[src/rtl/apb_slave_regfile.sv]
// APB3 completer exposing eight RW scratch registers, a read-only ID word and
// a read-only count of successful writes. Illegal accesses answer with
// pslverr. An optional fixed number of wait states stretches every ACCESS
// phase so that masters exercise the pready handshake.

// One scratch register; the top instantiates an array of these.
module apb_regfile_word #(
    parameter int DATA_WIDTH = 32
) (
    input  logic                  pclk,
    input  logic                  presetn,
    input  logic                  we,
    input  logic [DATA_WIDTH-1:0] d,
    output logic [DATA_WIDTH-1:0] q
);
    // Capture write data only on a completed, error-free write to this word.
    always_ff @(posedge pclk or negedge presetn) begin
        if (!presetn) q <= '0;
        else if (we)  q <= d;
    end
endmodule

module apb_slave_regfile #(
    parameter int                  DATA_WIDTH  = 32,
    parameter int                  ADDR_WIDTH  = 8,
    parameter int                  WAIT_STATES = 0,
    parameter logic [DATA_WIDTH-1:0] ID_VALUE  = 32'hA9B0_0001
) (
    input  logic                  pclk,
    input  logic                  presetn,
    input  logic [ADDR_WIDTH-1:0] paddr,
    input  logic                  pselx,
    input  logic                  penable,
    input  logic                  pwrite,
    input  logic [DATA_WIDTH-1:0] pwdata,
    output logic [DATA_WIDTH-1:0] prdata,
    output logic                  pready,
    output logic                  pslverr
);
    localparam int NUM_REGS = 8;
    localparam int IDX_W    = ADDR_WIDTH - 2;
    localparam logic [IDX_W-1:0] W_NUM_REGS = IDX_W'(NUM_REGS);
    localparam logic [IDX_W-1:0] W_ID       = IDX_W'(8);
    localparam logic [IDX_W-1:0] W_CNT      = IDX_W'(9);
    localparam logic [3:0]       WS         = 4'(WAIT_STATES);

    // Decoded view of the current address/direction.
    typedef struct packed {
        logic       hit_reg;
        logic       hit_id;
        logic       hit_cnt;
        logic       err;
        logic [2:0] sel;
    } dec_t;

    logic [NUM_REGS-1:0][DATA_WIDTH-1:0] regs;
    logic [NUM_REGS-1:0]                 reg_we;
    logic [DATA_WIDTH-1:0]               wr_cnt;
    logic [DATA_WIDTH-1:0]               rd_word;
    logic [3:0]                          wait_cnt;
    logic [IDX_W-1:0]                    word;
    logic                                acc;
    logic                                done;
    logic                                wr_done;
    dec_t                                dec;

    // Reset gates the bus so an aborted transfer can never complete.
    assign acc  = pselx & penable & presetn;
    assign word = paddr[ADDR_WIDTH-1:2];

    // Address decode and error classification for the current cycle.
    always_comb begin
        dec         = '0;
        dec.hit_reg = (word < W_NUM_REGS);
        dec.hit_id  = (word == W_ID);
        dec.hit_cnt = (word == W_CNT);
        dec.sel     = word[2:0];
        dec.err     = (paddr[1:0] != 2'b00)
                    | ~(dec.hit_reg | dec.hit_id | dec.hit_cnt)
                    | (pwrite & (dec.hit_id | dec.hit_cnt));
    end

    assign pready  = acc & (wait_cnt == WS);
    assign done    = acc & pready;
    assign pslverr = done & dec.err;
    assign wr_done = done & pwrite & ~dec.err;

    // Wait counter runs only while an ACCESS is being stretched.
    always_ff @(posedge pclk or negedge presetn) begin
        if (!presetn)            wait_cnt <= '0;
        else if (acc && !pready) wait_cnt <= wait_cnt + 4'd1;
        else                     wait_cnt <= '0;
    end

    // Per-register write enables and storage.
    genvar i;
    generate
        for (i = 0; i < NUM_REGS; i++) begin : g_reg
            assign reg_we[i] = wr_done & dec.hit_reg & (dec.sel == 3'(i));
        end
    endgenerate

    apb_regfile_word #(.DATA_WIDTH(DATA_WIDTH)) u_word [NUM_REGS-1:0] (
        .pclk    (pclk),
        .presetn (presetn),
        .we      (reg_we),
        .d       (pwdata),
        .q       (regs)
    );

    // Count successful scratch writes; wraps naturally at full scale.
    always_ff @(posedge pclk or negedge presetn) begin
        if (!presetn)                   wr_cnt <= '0;
        else if (wr_done && dec.hit_reg) wr_cnt <= wr_cnt + 1'b1;
    end

    // Read mux for whichever word is addressed.
    always_comb begin
        rd_word = '0;
        if (dec.hit_reg)      rd_word = regs[dec.sel];
        else if (dec.hit_id)  rd_word = ID_VALUE;
        else if (dec.hit_cnt) rd_word = wr_cnt;
    end

    // prdata is driven only for a completing, error-free read; zero otherwise.
    always_comb begin
        prdata = '0;
        if (done && !pwrite && !dec.err) prdata = rd_word;
    end
endmodule

[config.mk]
export PLATFORM = ihp-sg13g2
export DESIGN_NAME = apb_slave_regfile
export DESIGN_NICKNAME = d
export VERILOG_FILES = /design/src/rtl/apb_slave_regfile.sv
export SDC_FILE = /design/constraint.sdc
export NUM_CORES = 1
export LEC_CHECK = 0
export BUFFER_PORTS_ARGS = -buffer_cell sg13g2_buf_2
export CORE_MARGIN = 20
export CORE_UTILIZATION = 50
export DETAILED_ROUTE_END_ITERATION = 16
export PLACE_DENSITY_LB_ADDON = 0.1
export SYNTH_ARGS = -nofsm -noshare
export SYNTH_HDL_FRONTEND = slang
export SYNTH_HIERARCHICAL = 1
export SYNTH_SLANG_ARGS = --single-unit
[constraint.sdc]
create_clock -name pclk -period 1.7 [get_ports pclk]
set_clock_uncertainty 0.05 [all_clocks]
set_input_delay 0 -clock pclk [delete_from_list [all_inputs] [get_ports pclk]]
set_output_delay 0 -clock pclk [all_outputs]
set_load 0.01 [all_outputs]
==> flow_metrics.py <==
metrics = {
    "synth": {
        "synth_area_um2": 25900,
        "synth_top_area_share_pct": 55.2,
        "yosys_warnings": 11,
        "synth_top_area_cell": "dfrbpq_1",
        "ys_seq_area_share_pct": 55.2,
        "netlist_instances": 930,
        "yosysUniqueCellTypes": 30,
        "syn-num-nets": 975,
        "ys_ff_latch": 292,
        "syn-mean-instance-area_um2": 27.9,
        "ys_top_cells_by_area": "dfrbpq_1 (55%), mux2_1 (19%), mux4_1 (9.4%)",
    },
    "route": {
        "routed.top_layer": "Metal4",
        "dr.pass1.iters": 4,
        "vias": 8029,
        "wl_metal3_um": 22300,
        "drc": 0,
        "drt_iter0_drc": 296,
        "metal4RoutedLength_um": 239,
        "routed_via_density": 6.79,
        "wl_per_cell_um": 38.4,
        "totalWireLength_um": 45400,
        "drt-metal2-wl_um": 22900,
        "ant_nets": 0,
    },
    "global_route": {
        "antenna_found_initial": 0,
        "grt_pass1_wl_um": 68700,
        "overflow": 0,
        "grt_pass1_vias": 9140,
        "grt_max_degree": 9,
        "grt_usage_pct": 8.29,
    },
    "die": {
        "die_y_um": 268,
        "initial_utilization_pct": 51.2,
        "dieArea_um2": 71600,
        "row_count": 59,
        "nWellTaps": 0,
        "coreArea_um2": 50600,
        "die_width_um": 268,
        "num_io_pins": 79,
    },
    "finish": {
        "most-common-layout-cells": "dfrbpq_1 (288), mux2_1 (272), buf_2 (101)",
        "layout_commonest_cell": "dfrbpq_1",
        "n_antenna_cell": 0,
        "final_cell_area_um2": 29200,
        "synthToLayoutAreaGrowth_pct": 12.6,
        "drive_gt1_share_pct": 18.9,
        "final_core_util_pct": 57.6,
        "nets": 1225,
    },
    "sta": {
        "finalHoldViolations": 0,
        "fin_crit_sh_pct": 96.4,
        "max_slew_margin_pct": 85.9,
        "drv_fanout": 0,
        "fin_crit_ns": 1.64,
        "setup_slack_ns": 0.0609,
        "holdWs_ns": 0.0408,
        "rsz0062_at_grt": "yes",
        "worst_pin_slew_ns": 0.355,
        "fmax_mhz": 610,
        "setup-violations-final": 0,
        "drv_slew": 0,
    },
    "placement": {
        "dp_slack_ns": 0.0889,
        "dp_hpwl_um": 33300,
        "port_buffers": 78,
        "place_congestion": 0.543,
        "placed_cell_area_um2": 26400,
    },
    "cts": {
        "clkSinkCount": 292,
        "tritoncts": "built",
        "root_buffer": "buf_8",
        "clock_latency_ns": 0.31,
        "cts_htree_levels": 3,
        "cts_buffers": 46,
        "cts.clk_slew.worst_paths_ns": 0.03,
        "clockBufferDepth": 3,
    },
    "power_and_ir_drop": {
        "p_leak_nw": 1570,
        "power_w": 0.0157,
        "power_density_nw_per_um2": 539,
        "ir_worst_vdd_v": 0.00732,
    },
    "setup_path": {
        "crit_path_end_kind": "flop",
        "cp-start-kind": "flop",
        "worstPathArrival_ns": 1.77,
        "crit_type": "flop to flop",
        "crit_fanout": 7,
        "cp.required_ns": 1.84,
    },
    "job": {
        "maxCapViolCount": 0,
    },
    "hold_path": {
        "hold_path_class": "input port to asynchronous set/reset pin",
    },
    "outcome": {
        "status": "finished, final reports clean",
    },
}
==> worst paths after layout <==
path | startpoint | slack, ns | endpoint | cells after the start
worst max-delay path | wait_cnt[0] | 0.06 | u_word[4]/q[29] | 7
worst max register to register | wait_cnt[0] | 0.06 | u_word[4]/q[29] | 7
max in group asynchronous | presetn | 0.44 | u_word[3]/q[26] | 6
worst min-delay path | presetn | 0.04 | u_word[3]/q[8] | 2
worst min register to register | wr_cnt[31] | 0.23 | wr_cnt[31] | 1
min in group pclk | penable | 0.05 | wait_cnt[3] | 4
==> state kept, by name, indices dropped and copies added, names as in the netlist <==
signal    count
u_word/q    256
wait_cnt      4
wr_cnt       32
==> synthesized netlist by cell type <==
| library cell | instances |
|---|---|
| a21oi_1 | 8 |
| and2_1 | 5 |
| and3_1 | 3 |
| and4_1 | 4 |
| buf_1 | 22 |
| buf_16 | 32 |
| buf_2 | 7 |
| buf_4 | 3 |
| buf_8 | 3 |
| dfrbpq_1 | 292 |
| inv_1 | 24 |
| mux2_1 | 272 |
| mux2_2 | 16 |
| mux4_1 | 64 |
| nand2_1 | 44 |
| nand2b_1 | 4 |
| nand2b_2 | 1 |
| nand3_1 | 13 |
| nand4_1 | 12 |
| nor2_1 | 15 |
| nor2b_1 | 2 |
| nor3_1 | 7 |
| nor3_2 | 1 |
| nor4_1 | 1 |
| nor4_2 | 4 |
| o21ai_1 | 33 |
| or2_1 | 1 |
| or4_1 | 2 |
| xnor2_1 | 33 |
| xor2_1 | 2 |
==> power by group <==
group / total, W / switching (W) / internal, W
clock network: 0.00580 / 0.00200 / 0.00380
logic: 0.000568 / 0.000266 / 0.000302
registers: 0.00937 / 0.0000163 / 0.00935
total: 0.0157 / 0.00228 / 0.0135
==> area by class of cell <==
cell class | count | area [um2]
Clock buffer | 49 | 2030
Timing Repair Buffer | 269 | 2990
Fill cell | 2419 | 21500
Sequential cell | 292 | 14300
Inverter | 24 | 131
Clock inverter | 1 | 10.9
Multi-Input combinational cell | 547 | 9700
==> cell families (layout without fill, tap and decap cells) <==
kind of cell	Yosys count	in the layout	share of synthesized area [%]
simple gates	119	119	4.26
mux	352	352	29.7
flops	292	292	55.2
buf+inv	91	343	7.41
compound gates	41	41	1.44
xor+xnor	35	35	1.96
==> stage by stage <==
stage	cells	setup TNS [ns]
final	1182	0
after global routing	1182	-0.910
after CTS	1176	0
after detailed placement	1091	0
after global placement	1091	0
after floorplan	930	0
==> per-layer routing <==
| metal | global-route usage [%] | vias to the layer above |
|---|---|---|
| Metal1 | - | 4195 |
| Metal2 | 19.1 | 3784 |
| Metal3 | 14.5 | 50 |
| Metal4 | 0 | 0 |
| Metal5 | 0 | - |
==> critical path: stages (launching register included) <==
cell and delay [ns]:
dfrbpq_2 0.21, nor4_2 0.18, and4_1 0.25, nand2_1 0.13
nor3_1 0.23, buf_1 0.15, buf_4 0.14, mux2_2 0.18
==> timing repair <==
item,4_1_cts,5_1_grt
setup buffers,3,6
gates resized for setup,5,15
endpoints found under the setup margin,32,144
pin swaps,4,8
endpoints found under the hold margin,260,0
hold buffers,33,0
No activity file was read; power rests on OpenSTA's default activity.
